## src/rtl/pmod_debounce.sv

```systemverilog
// Per-bit synchroniser plus stability-counter debouncer for raw PMOD pins.
// Define PMOD_DEBOUNCE_EDGE_EN to build the registered rise/fall strobes.
module pmod_debounce #(
    parameter int WIDTH         = 2,
    parameter int SYNC_STAGES   = 2,
    parameter int STABLE_CYCLES = 12000
) (
    input  logic             clk,
    input  logic             rst_n,
    input  logic [WIDTH-1:0] pmod,
    output logic [WIDTH-1:0] pmod_db,
    output logic [WIDTH-1:0] pmod_rise,
    output logic [WIDTH-1:0] pmod_fall
);

    localparam int CNT_W = $clog2(STABLE_CYCLES);
    localparam logic [CNT_W-1:0] CNT_MAX = CNT_W'(STABLE_CYCLES - 1);

    typedef enum logic {
        IDLE,
        PENDING
    } state_e;

    for (genvar i = 0; i < WIDTH; i++) begin : g_bit
        logic [SYNC_STAGES-1:0] sync_q;
        logic [CNT_W-1:0]       cnt_q;
        logic [CNT_W-1:0]       cnt_d;
        logic                   db_q;
        logic                   db_d;
        logic                   s;
        logic                   accept;
        state_e                 state;

        assign s = sync_q[SYNC_STAGES-1];

        // sync_q[0] is the only flop that samples the asynchronous pin.
        always_ff @(posedge clk or negedge rst_n) begin
            if (!rst_n) begin
                sync_q <= '0;
                cnt_q  <= '0;
                db_q   <= 1'b0;
            end else begin
                sync_q <= {sync_q[SYNC_STAGES-2:0], pmod[i]};
                cnt_q  <= cnt_d;
                db_q   <= db_d;
            end
        end

        always_comb begin
            state  = (s != db_q) ? PENDING : IDLE;
            cnt_d  = '0;
            accept = 1'b0;
            case (state)
                IDLE: cnt_d = '0;
                PENDING: begin
                    if (cnt_q == CNT_MAX) begin
                        accept = 1'b1;
                    end else begin
                        cnt_d = cnt_q + CNT_W'(1);
                    end
                end
                default: cnt_d = '0;
            endcase
        end

        assign db_d       = accept ? s : db_q;
        assign pmod_db[i] = db_q;

`ifdef PMOD_DEBOUNCE_EDGE_EN
        logic rise_q;
        logic fall_q;

        // Strobes fire in the cycle after the accepting edge, alongside the new level.
        always_ff @(posedge clk or negedge rst_n) begin
            if (!rst_n) begin
                rise_q <= 1'b0;
                fall_q <= 1'b0;
            end else begin
                rise_q <= accept & s;
                fall_q <= accept & ~s;
            end
        end

        assign pmod_rise[i] = rise_q;
        assign pmod_fall[i] = fall_q;
`else
        assign pmod_rise[i] = 1'b0;
        assign pmod_fall[i] = 1'b0;
`endif
    end

endmodule

```

## config.mk

```make
export PLATFORM = ihp-sg13g2
export DESIGN_NAME = pmod_debounce
export DESIGN_NICKNAME = d
export VERILOG_FILES = /design/src/rtl/pmod_debounce.sv
export SDC_FILE = /design/constraint.sdc
export NUM_CORES = 1
export LEC_CHECK = 0
export ABC_CLOCK_PERIOD_IN_PS = 2400
export BUFFER_PORTS_ARGS = -buffer_cell sg13g2_buf_2
export CORE_MARGIN = 20
export CORE_UTILIZATION = 55
export DETAILED_ROUTE_END_ITERATION = 10
export PLACE_DENSITY = 0.79
export SYNTH_ARGS = -nofsm -noshare
export SYNTH_HDL_FRONTEND = slang
export SYNTH_SLANG_ARGS = --single-unit
```

## constraint.sdc

```tcl
create_clock -name clk -period 2.4 [get_ports clk]
set_input_delay 0.24 -clock clk [delete_from_list [all_inputs] [get_ports clk]]
set_output_delay 0.24 -clock clk [all_outputs]
set_load 0.05 [all_outputs]
```

; ---- Word level (Yosys, flattened, before mapping)
; Cells that the tools add are included.
[word_totals]
output_inout_bits = 6
ff_bits = 34
in_bits = 4
[op_classes]
n_eq_ne = 4
addsub = 2
n_bitwise = 2
muxes = 10
[ops]
columns = operator, n
row1 = $pmux 14 s2, 2
row2 = $add 14x1->14 const B, 2
row3 = $eq 14x14->1 const B, 2
row4 = $mux 14, 2
row5 = $mux 1, 6
row6 = $ne 1x1->1, 2
row7 = $not 1->1, 2

; ---- Longest topological paths before layout
; Gate-level depths: netlist of run 1.
[depth]
ltp_word = 4
depth_mapped = 5
ltp_nobuf = 4

; ---- Worst setup path before layout of run 1
; Ideal clock, no wire load.
[synth_path]
path_type = register to register
start = reg g_bit[1].cnt_q[1]
end = reg g_bit[1].cnt_q[10]
n_path_buf = 1
arrival_time_ps = 893
path_stages_with_launch = 6
synth_period_minus_slack_ps = 1022
path_slack_ps = 1378
setup_ps = 129
cell_sequence = dfrbpq_1 -> and4_1 -> buf_8 -> nand4_1 -> o21ai_1 -> nor2_1
[synth_via]
elab_chain_len = 3
[synth_rtl]
columns = element, line_no
row1 = start: declaration, 26  ; logic [CNT_W-1:0] cnt_q;
row2 = start signal: assignment, 44  ; cnt_q <= cnt_d;
row3 = $add 14x1->14 / $eq 14x14->1 (equally long branches), "59, 56"
row4 = $mux 14 *, 56  ; if (cnt_q == CNT_MAX) begin
row5 = $pmux 14 s2 *, 53  ; case (state)
row6 = via g_bit[1].cnt_d[10], 27  ; logic [CNT_W-1:0] cnt_d;
; The timed path passes the listed nets; every way through them passes the cells marked *.
; A chain may end at the register's enable or synchronous reset.

; ---- Worst setup path after layout of run 1
[layout_path]
start = reg g_bit[1].cnt_q[0]
end = reg g_bit[1].cnt_q[11]
; The elaborated chain is that of the path after synthesis.

==> reports/qor.txt, run 1 <==
Synth unique cells = 23
Final WS setup = 1.27 ns
Prevailing post-synth register cell = dfrbpq_1
Crit share post-route = 47.0%
Worst r2r path cells = 5
Final Cell Area = 3040 sq um
Maximum capacitance violations = 0
HP Start = pmod[0]
Die height = 112 um
Die area = 12,500 sq um
Area grow syn2layout = 6.70%
Clock root cell = buf_4
Status = complete, no violations
Cell Int Power = 927 uW
Vias = 1,035
Detailed router's first-iteration violation count = 57
Reg-to-reg critical path endpoint = g_bit[1].cnt_q[11]
TAP cells = 0
Vias in the first global route = 1,052
Critical Path RT = 2.48 ns
CP Data Arrival Time = 1.21 ns
Placed cells = 154
Avg Cell Area, Syn = 19.1 sq um
Seq/Total Area, Yosys = 58.5%
FP Rows = 18
Vias/cell = 6.12
Detail Route Antenna Nets = 0
Routed len/inst = 20.9 um
CP Launch Type = register
CTS max path bufs = 2
Synthesis Warnings = 1
Worst Hold End = g_bit[0].sync_q[0]
Switching power total = 157 uW
ANT cells = 0
CTS tree = built
Slew @ Worst Pin = 0.332 ns
Max frequency = 0.887 GHz
Final Hold Vio Count = 0
Finished Core Util = 62.4%
Layout fillers = 250
Synth Instances = 149
Largest net degree at the start of global routing = 9
Starting Density = 58.5%
Nets = 169
CTS H-tree depth = 3
Drt total wl = 3540 um
Clock Latency Late Sink = 0.21 ns
Setup TNS = 0 ns
First-pass GRT wire length = 6080 um
Layout Cells excl Fill = 169
RR Startpoint = g_bit[1].cnt_q[0]
Pleak = 0.126 uW
Combinational Power Share = 2.6%
Power Density = 357 nW/um^2
WS Path Type = reg -> reg
Clock skew = 0.00178 ns
Post-synth top area share = 58.5%
RSZ-0062 raised after global routing = no
Clock power frac = 25.4%
Gr ovfl total = 0
GPL Wtd Cong = 0.485
Worst hold-check path type = in -> reg
Final-report setup violation count = 0
Fraction of layout cells with a size suffix above 1 = 8.88%
Placed cell area = 2870 sq um
Clock-pin transition on the worst setup and hold timing paths = 0.04 ns
Max-slew violations = 0
DRC Markers = 0
Setup WS pre-CTS = 1.29 ns
Hold path cells = 1
Core footprint = 4870 sq um
# IOs = 10
Post-CTS Setup Inserts = 0
Reg2Reg Setup Slack = 1.27 ns
Total GRT Usage = 4.46%
Pins over their fanout limit = 0
Sw frac = 14.5%
Antenna violations before repair = 0
Area leader, netlist = dfrbpq_1
Most frequent cell after synthesis = dfrbpq_1
Post-CTS Hold Fix Bufs = 0
Maximum vdd drop = 1.62 mV
Synth cell count leaders = 34 x dfrbpq_1, 28 x nor2_1, 13 x xnor2_1
Port Buffers = 5
Mapped cell area = 2840 sq um
Slew headroom = 86.8%
Seq cells post-synth = 34
TritonCTS buffer count = 9
Post-detail-place hpwl = 2620 um
Reg power frac = 72.0%
Largest fanout on the critical path = 8
Drt pass-1 iters = 4
Die Wd = 112 um
Synth area leaders = dfrbpq_1 59%, nor2_1 7.1%, xnor2_1 6.6%
TritonCTS Sinks = 34
CP Capture Type = register
Post-CTS Resized = 0
Min Clock Period, post-route = 1.13 ns
==> through the flow <==
stage	power, uW	hold WS (ns)
after floorplan	807	0.184
after CTS	1090	0.100
after global placement	817	0.185
after global routing	1120	0.0895
after detailed placement	818	0.188
final	1080	0.112
==> worst max-delay path, stage by stage, from the launching register on <==
cell,delay (ns)
dfrbpq_1,0.23
and4_1,0.17
buf_1,0.16
nand3_1,0.18
or3_1,0.17
a21oi_1,0.08
==> per-layer routing <==
metal	routed length [um]	global-route usage, %	share of wire, %	vias up
Metal5	0	0	0	-
Metal1	-	-	-	557
Metal2	2090	12.2	59	463
Metal4	60	0	1.7	0
Metal3	1390	6.46	39	15
==> cells in the final DEF (no fill, tap or decap), drive strengths merged, types with 4 or more instances in the layout <==
cell type / instances
nand2: 9
inv: 11
buf: 19
nor4: 4
xor2: 12
dfrbpq: 34
tielo: 4
nand3: 9
xnor2: 13
nor2: 28
nand4: 7
==> sequential cells by signal, summed over array words and instances, names as in the netlist <==
name,cells
g_bit.db_q,2
g_bit.cnt_q,28
g_bit.sync_q,4
==> power groups by stage <==
stage          Combinational, uW  Clock, uW  Sequential, uW
2_1_floorplan               17.6          0             789
3_3_place_gp                27.5          0             789
3_5_place_dp                27.9          0             790
4_1_cts                     28.1        284             781
5_1_grt                     31.2        305             782
6_report                    28.1        275             782
==> area by class of cell <==
cell class | count | area (sq um) | area share, %
Clock buffer | 9 | 131 | 4.30
Clock inverter | 6 | 32.7 | 1.08
Inverter | 5 | 27.2 | 0.897
Multi-Input combinational cell | 101 | 1070 | 35.2
Sequential cell | 34 | 1670 | 54.9
Tie cell | 4 | 29.0 | 0.956
Timing Repair Buffer | 10 | 81.6 | 2.69
==> logic make-up after synthesis <==
| group | Yosys count | share of synthesized area, % |
|---|---|---|
| AO/OA/AOI/OAI | 8 | 2.81 |
| XOR/XNOR | 25 | 12.8 |
| buffers and inverters | 13 | 3.64 |
| flip-flops | 34 | 58.5 |
| multiplexers | 2 | 1.28 |
| other | 1 | 0.255 |
| AND/OR/NAND/NOR | 66 | 20.7 |
==> worst max-delay path by stage <==
stage / slack (ns) / from / endpoint
floorplan: 1.38 / g_bit[1].cnt_q[1] / g_bit[1].cnt_q[10]
global placement: 1.34 / g_bit[1].cnt_q[9] / g_bit[1].cnt_q[9]
detailed placement: 1.29 / g_bit[0].cnt_q[0] / g_bit[0].cnt_q[13]
CTS: 1.27 / g_bit[0].cnt_q[0] / g_bit[0].cnt_q[13]
global route: 1.19 / g_bit[0].cnt_q[0] / g_bit[0].cnt_q[13]
finish: 1.27 / g_bit[1].cnt_q[0] / g_bit[1].cnt_q[11]
No activity file was read; power rests on OpenSTA's default activity.
==> run 2, diff against run 1 <==
--- a/config.mk
+++ b/config.mk
@@ -5,7 +5,7 @@
 export SDC_FILE = /design/constraint.sdc
 export NUM_CORES = 1
 export LEC_CHECK = 0
-export ABC_CLOCK_PERIOD_IN_PS = 2400
+export ABC_CLOCK_PERIOD_IN_PS = 1100
 export BUFFER_PORTS_ARGS = -buffer_cell sg13g2_buf_2
 export CORE_MARGIN = 20
 export CORE_UTILIZATION = 55
==> constraint.sdc (replaced) <==
create_clock -name clk -period 1.1 [get_ports clk]
set_input_delay 0.11 -clock clk [delete_from_list [all_inputs] [get_ports clk]]
set_output_delay 0.11 -clock clk [all_outputs]
set_load 0.05 [all_outputs]
==> run 2 against run 1 <==
Compared with the run above: worst setup slack got worse by 1.2 ns; sequential share of layout area shrank 2.2 points; die area did not move; clock power up 120%; routed wire length grew 10%; register-to-register slack got worse by 1.2 ns; non-clock buffer count rose by 11; count of clock-buffer cells in the layout did not move; first-iteration DRC count is 23% higher; clock skew rose by 0.0025 ns.
==> reports/qor.txt, run 2 (synthesis results as in run 1) <==
Slew headroom = 88.7% (+2.0 points)
Slowest CP cell = dfrbpq_1
WS Path Type = reg -> reg
Starting Density = 58.5% (unchanged)
CTS tree = built
Min Clock Period, post-route = 1.05 ns (-0.0812 ns)
Power Density = 753 nW/um^2 (+110%)
DRC Markers = 0 (unchanged)
Max reg flops = 28 (unchanged)
Commonest non-fill, non-tap cell in the layout = dfrbpq_1
Vias/cell = 6.05 (-1.2%)
CP top delay family = simple AND/OR/NAND/NOR gates
Clock Latency Late Sink = 0.22 ns (about the same)
Pleak = 0.120 uW (-4.7%)
Commonest non-fill, non-tap cells in the layout = 34 x dfrbpq_1, 28 x nor2_1, 13 x xnor2_1, 12 x xor2_1, 11 x inv_1
Largest fanout on the critical path = 6 (-2)
GPL Wtd Cong = 0.488 (+0.64%)
TAP cells = 0 (unchanged)
Status = complete, no violations
CP Launch Type = register
CP Capture Type = register
Detailed router's first-iteration violation count = 70 (+23%)
Placed cell area = 2920 sq um (+1.8%)
Vias = 1,089 (+5.2%)
Final-report setup violation count = 0 (unchanged)
Die Wd = 112 um (unchanged)
Final Hold Vio Count = 0 (unchanged)
TritonCTS buffer count = 9 (unchanged)
Fraction of layout cells with a size suffix above 1 = 12.2% (+3.3 points)
Nets = 180 (+6.5%)
Die height = 112 um (unchanged)
FP Rows = 18 (unchanged)
Largest net degree at the start of global routing = 9 (unchanged)
Setup TNS = 0 ns (unchanged)
CP bufs+invs = 1 (unchanged)
CTS max path bufs = 2 (unchanged)
Critical Path RT = 1.21 ns (-1.27 ns)
Final Cell Area = 3160 sq um (+4.2%)
Max frequency = 0.956 GHz (+7.8%)
Vias in the first global route = 1,039 (-1.2%)
Top reg by flops = g_bit.cnt_q
Clock root cell = buf_4
Routed len/inst = 21.7 um (+3.7%)
CP Data Arrival Time = 1.15 ns (-0.06 ns)
Worst hold-check path type = in -> async
Highest cell delay on the worst timing path = 0.23 ns (about the same)
Maximum vdd drop = 5.13 mV (+220%)
Drt pass-1 iters = 4 (unchanged)
Port Buffers = 5 (unchanged)
Post-detail-place hpwl = 2740 um (+4.6%)
Maximum capacitance violations = 0 (unchanged)
Gr ovfl total = 0 (unchanged)
Worst-path cell chain = nand4_1, buf_2, nor4_2, a21o_1, a21oi_1
Antenna violations before repair = 0 (unchanged)
Detail Route Antenna Nets = 0 (unchanged)
Clock-pin transition on the worst setup and hold timing paths = 0.04 ns (about the same)
ANT cells = 0 (unchanged)
Largest registers = g_bit.cnt_q (28), g_bit.sync_q (4), g_bit.db_q (2)
CTS H-tree depth = 3 (unchanged)
First-pass GRT wire length = 6370 um (+4.9%)
# IOs = 10 (unchanged)
Max-slew violations = 0 (unchanged)
Crit share post-route = 95.1% (+48 points)
Pins over their fanout limit = 0 (unchanged)
Clock skew = 0.00431 ns (+0.00253 ns)
TritonCTS Sinks = 34 (unchanged)
Total GRT Usage = 4.85% (+0.38 points)
Area grow syn2layout = 11.2%
Core footprint = 4870 sq um (unchanged)
Drt total wl = 3910 um (+10%)
Die area = 12,500 sq um (unchanged)
Slew @ Worst Pin = 0.283 ns (-0.0495 ns)
run 2: cell count changes in the layout (fill, tap and decap cells not counted), sizes merged:
| cell | change |
|---|---|
| buf | +9 |
| dlygate4sd3 | +2 |
run 2: path summary, 6_finish.rpt:
path | cells after the start | endpoint | slack, ns | from
min reg2reg | 0 | g_bit[1].sync_q[1] | 0.20 | g_bit[1].sync_q[0]
max in group asynchronous | 2 | g_bit[1].cnt_q[8] | 0.68 | rst_n
min | 1 | g_bit[0].cnt_q[13] | 0.12 | rst_n
max | 5 | g_bit[0].cnt_q[13] | 0.05 | g_bit[0].cnt_q[2]
min in group clk | 0 | g_bit[1].sync_q[1] | 0.20 | g_bit[1].sync_q[0]
max reg2reg | 5 | g_bit[0].cnt_q[13] | 0.05 | g_bit[0].cnt_q[2]
run 2: power breakdown:
group | internal, uW | switching (uW) | total [uW]
Sequential | 1690 | 14.0 | 1710
Clock | 315 | 291 | 606
Combinational | 23.0 | 48.0 | 71.1
Total | 2030 | 353 | 2380
run 2: routing by layer:
layer,track usage (%),wire (um)
Metal3,6.98,1520
Metal4,0,144
Metal5,0,0
Metal2,13.3,2250
run 2: through the flow:
| step | utilization (%) | std cells | setup slack (ns) | power [uW] | hold WS (ns) |
|---|---|---|---|---|---|
| after detailed placement | 60.1 | 161 | 0.0699 | 1790 | 0.185 |
| final | 65.0 | 180 | 0.0537 | 2380 | 0.117 |
| after floorplan | - | 152 | 0.0775 | 1760 | 0.142 |
| after CTS | 64.1 | 178 | 0.0510 | 2390 | 0.119 |
| after global routing | 65.0 | 180 | -0.0253 | 2460 | 0.103 |
| after global placement | 60.1 | 161 | 0.118 | 1790 | 0.184 |
run 2: final cells by class:
class | count | area (sq um)
Clock inverter | 6 | 32.7
Sequential cell | 34 | 1670
Inverter | 5 | 27.2
Tie cell | 4 | 29.0
Fill cell | 241 | 1700
Timing Repair Buffer | 21 | 192
Multi-Input combinational cell | 101 | 1090
Clock buffer | 9 | 131
run 2: worst reg2reg max path: stages (launching register included):
cell and delay (ns):
dfrbpq_1 0.23, nand4_1 0.15, buf_2 0.15, nor4_2 0.21, a21o_1 0.16, a21oi_1 0.05
run 2: timing repair:
action,CTS,global route
hold buffers,2,0
resized for setup,0,5
setup buffers,0,2
endpoints found under the hold margin,2,0
endpoints found under the setup margin,0,15
==> run 3, diff against run 2 <==
--- a/config.mk
+++ b/config.mk
@@ -7,10 +7,13 @@
 export LEC_CHECK = 0
 export ABC_CLOCK_PERIOD_IN_PS = 1100
 export BUFFER_PORTS_ARGS = -buffer_cell sg13g2_buf_2
+export CELL_PAD_IN_SITES_DETAIL_PLACEMENT = 0
+export CELL_PAD_IN_SITES_GLOBAL_PLACEMENT = 1
 export CORE_MARGIN = 20
-export CORE_UTILIZATION = 55
+export CORE_UTILIZATION = 48
 export DETAILED_ROUTE_END_ITERATION = 10
-export PLACE_DENSITY = 0.79
+export PLACE_DENSITY = 0.82
+export RECOVER_POWER = 100
 export SYNTH_ARGS = -nofsm -noshare
 export SYNTH_HDL_FRONTEND = slang
 export SYNTH_SLANG_ARGS = --single-unit
==> run 3 against run 2 <==
Compared with the run above: count of clock-buffer cells in the layout stayed put; highest routed layer unchanged; sequential share of layout area up 0.19 points; total power increased by 0.21%; combinational power rose by 7.5%; fmax rose by 2.0%; register-to-register slack improved by 0.02 ns; via count rose by 0.92%; critical endpoint is now g_bit[1].cnt_q[7]; global-route usage down 0.46 points; first-iteration DRC count fell by 24%.
==> reports/qor.txt, run 3 (synthesis results as in run 1) <==
Slowest CP cell = dfrbpq_2
Clock root cell = buf_4
Largest fanout on the critical path = 6 (unchanged)
Worst hold-check path type = in -> async
Die height = 117 um (+4.5%)
CP endpoint = g_bit[1].cnt_q[7]
Area grow syn2layout = 11.5%
FP Rows = 19 (+1)
TritonCTS Sinks = 34 (unchanged)
Maximum vdd drop = 5.93 mV (+16%)
Final Cell Area = 3170 sq um (+0.29%)
Vias = 1,099 (+0.92%)
Top reg by flops = g_bit.cnt_q
Starting Density = 51.6% (-6.9 points)
Nets = 183 (+1.7%)
Pins over their fanout limit = 0 (unchanged)
Layout fillers = 296 (+23%)
Final-report setup violation count = 0 (unchanged)
Clock Latency Late Sink = 0.21 ns (about the same)
Die Wd = 117 um (+4.5%)
Max reg flops = 28 (unchanged)
CP Capture Type = register
Reg2Reg Setup Slack = 0.07 ns (+0.02 ns)
Drt total wl = 4030 um (+3.2%)
Vias in the first global route = 1,136 (+9.3%)
Clock power frac = 25.3% (about the same)
Critical Path Source = g_bit[1].cnt_q[2]
Setup TNS = 0 ns (unchanged)
TAP cells = 0 (unchanged)
Largest registers = g_bit.cnt_q (28), g_bit.sync_q (4), g_bit.db_q (2)
Max-slew violations = 0 (unchanged)
Power Density = 753 nW/um^2 (about the same)
RR Startpoint = g_bit[1].cnt_q[2]
Port Buffers = 5 (unchanged)
Fraction of layout cells with a size suffix above 1 = 12.0% (-0.20 points)
Worst-path cell chain = and4_1, nand4_1, o21ai_1, buf_2, nor2_1
Reg-to-reg critical path endpoint = g_bit[1].cnt_q[7]
Slew @ Worst Pin = 0.321 ns (+0.0381 ns)
First-pass GRT wire length = 6740 um (+5.8%)
Slew headroom = 87.2% (-1.5 points)
Final Hold Vio Count = 0 (unchanged)
Min Clock Period, post-route = 1.03 ns (-0.0209 ns)
Vias/cell = 6.01 (-0.74%)
ANT cells = 0 (unchanged)
Critical Path RT = 1.20 ns (about the same)
Largest net degree at the start of global routing = 9 (unchanged)
CTS max path bufs = 2 (unchanged)
Cell Int Power = 2030 uW (+0.18%)
Total GRT Usage = 4.39% (-0.46 points)
Worst r2r path cells = 5 (unchanged)
Detailed router's first-iteration violation count = 53 (-24%)
Core footprint = 5520 sq um (+13%)
Highest cell delay on the worst timing path = 0.21 ns (-0.02 ns)
Max frequency = 0.975 GHz (+2.0%)
Antenna violations before repair = 0 (unchanged)
Clock-pin transition on the worst setup and hold timing paths = 0.04 ns (about the same)
Switching power total = 354 uW (+0.35%)
TritonCTS buffer count = 9 (unchanged)
GPL Wtd Cong = 0.474 (-2.8%)
CTS H-tree depth = 3 (unchanged)
Detail Route Antenna Nets = 0 (unchanged)
WS Path Type = reg -> reg
CTS tree = built
Combinational Power Share = 3.2% (+0.2 points)
CP Data Arrival Time = 1.12 ns (-0.03 ns)
Post-detail-place hpwl = 2910 um (+6.1%)
Pleak = 0.159 uW (+32%)
Maximum capacitance violations = 0 (unchanged)
DRC Markers = 0 (unchanged)
Sw frac = 14.8% (+0.021 points)
Routed len/inst = 22.0 um (+1.5%)
Commonest non-fill, non-tap cells in the layout = 28 x nor2_1, 28 x dfrbpq_1, 18 x buf_1, 13 x xnor2_1, 12 x xor2_1
Gr ovfl total = 0 (unchanged)
# IOs = 10 (unchanged)
CP Launch Type = register
Clock skew = 0.00460 ns (+0.000293 ns)
Status = complete, no violations
Crit share post-route = 93.2% (-1.9 points)
Die area = 13,700 sq um (+9.3%)
Drt pass-1 iters = 4 (unchanged)
Reg power frac = 71.5% (about the same)
Placed cell area = 2940 sq um (+0.43%)
run 3: area by class of cell:
class	count	area [sq um]	area share [%]
flip-flops and latches	34	1680	52.9
multi-input cells	101	1070	33.8
repair buffers	24	205	6.46
clock buffers	9	131	4.12
clock inverters	6	32.7	1.03
tie cells	4	29.0	0.915
inverters	5	27.2	0.858
run 3: power groups by stage:
| stage | registers, uW | clock network, uW | logic (uW) |
|---|---|---|---|
| 6_report | 1710 | 605 | 76.4 |
| 5_1_grt | 1710 | 667 | 83.7 |
| 4_1_cts | 1700 | 621 | 76.9 |
| 3_5_place_dp | 1720 | 0 | 71.5 |
| 3_3_place_gp | 1720 | 0 | 67.8 |
| 2_1_floorplan | 1720 | 0 | 38.5 |
run 3: worst min path at each step:
stage	start	to	slack [ns]	depth (start not counted)
floorplan	pmod[0]	g_bit[0].sync_q[0]	0.14	0
global placement	g_bit[0].sync_q[0]	g_bit[0].sync_q[1]	0.19	0
detailed placement	g_bit[0].sync_q[0]	g_bit[0].sync_q[1]	0.19	0
CTS	rst_n	g_bit[0].cnt_q[0]	0.11	1
global route	rst_n	g_bit[0].cnt_q[0]	0.17	1
finish	rst_n	g_bit[0].cnt_q[0]	0.17	1
run 3: per-layer routing:
| metal | wire length [um] | share of wire (%) | GRT usage, % | up-vias |
|---|---|---|---|---|
| Metal1 | - | - | - | 581 |
| Metal3 | 1760 | 44 | 6.75 | 17 |
| Metal2 | 2160 | 54 | 11.3 | 501 |
| Metal4 | 112 | 2.8 | 0.138 | 0 |
| Metal5 | 0 | 0 | 0 | - |
run 3: what timing repair did:
action                                  in CTS  in global routing
pin swaps                                    1                  5
hold endpoints to repair                     2                  0
resized for setup                            1                 11
endpoints found under the setup margin       2                 14
hold buffers                                 2                  0
setup buffers                                1                  2
run 3: critical path, delay by kind of cell (launching register included):
kind,cells,cell delay [ns]
AND/OR/NAND/NOR,3,0.42
flip-flops,1,0.21
buffers and inverters,1,0.15
AO/OA/AOI/OAI,1,0.15
run 3: through the flow:
step           total power, uW  utilization [%]  cells  setup WS, ns  hold slack (ns)
3_5_place_dp              1790             53.3    163        0.0128            0.185
3_3_place_gp              1790             53.3    163        0.0648            0.186
2_1_floorplan             1760                -    152        0.0775            0.142
4_1_cts                   2400             57.0    181        0.0263            0.110
6_report                  2390             57.5    183        0.0746            0.173
5_1_grt                   2460             57.5    183       -0.0102            0.172
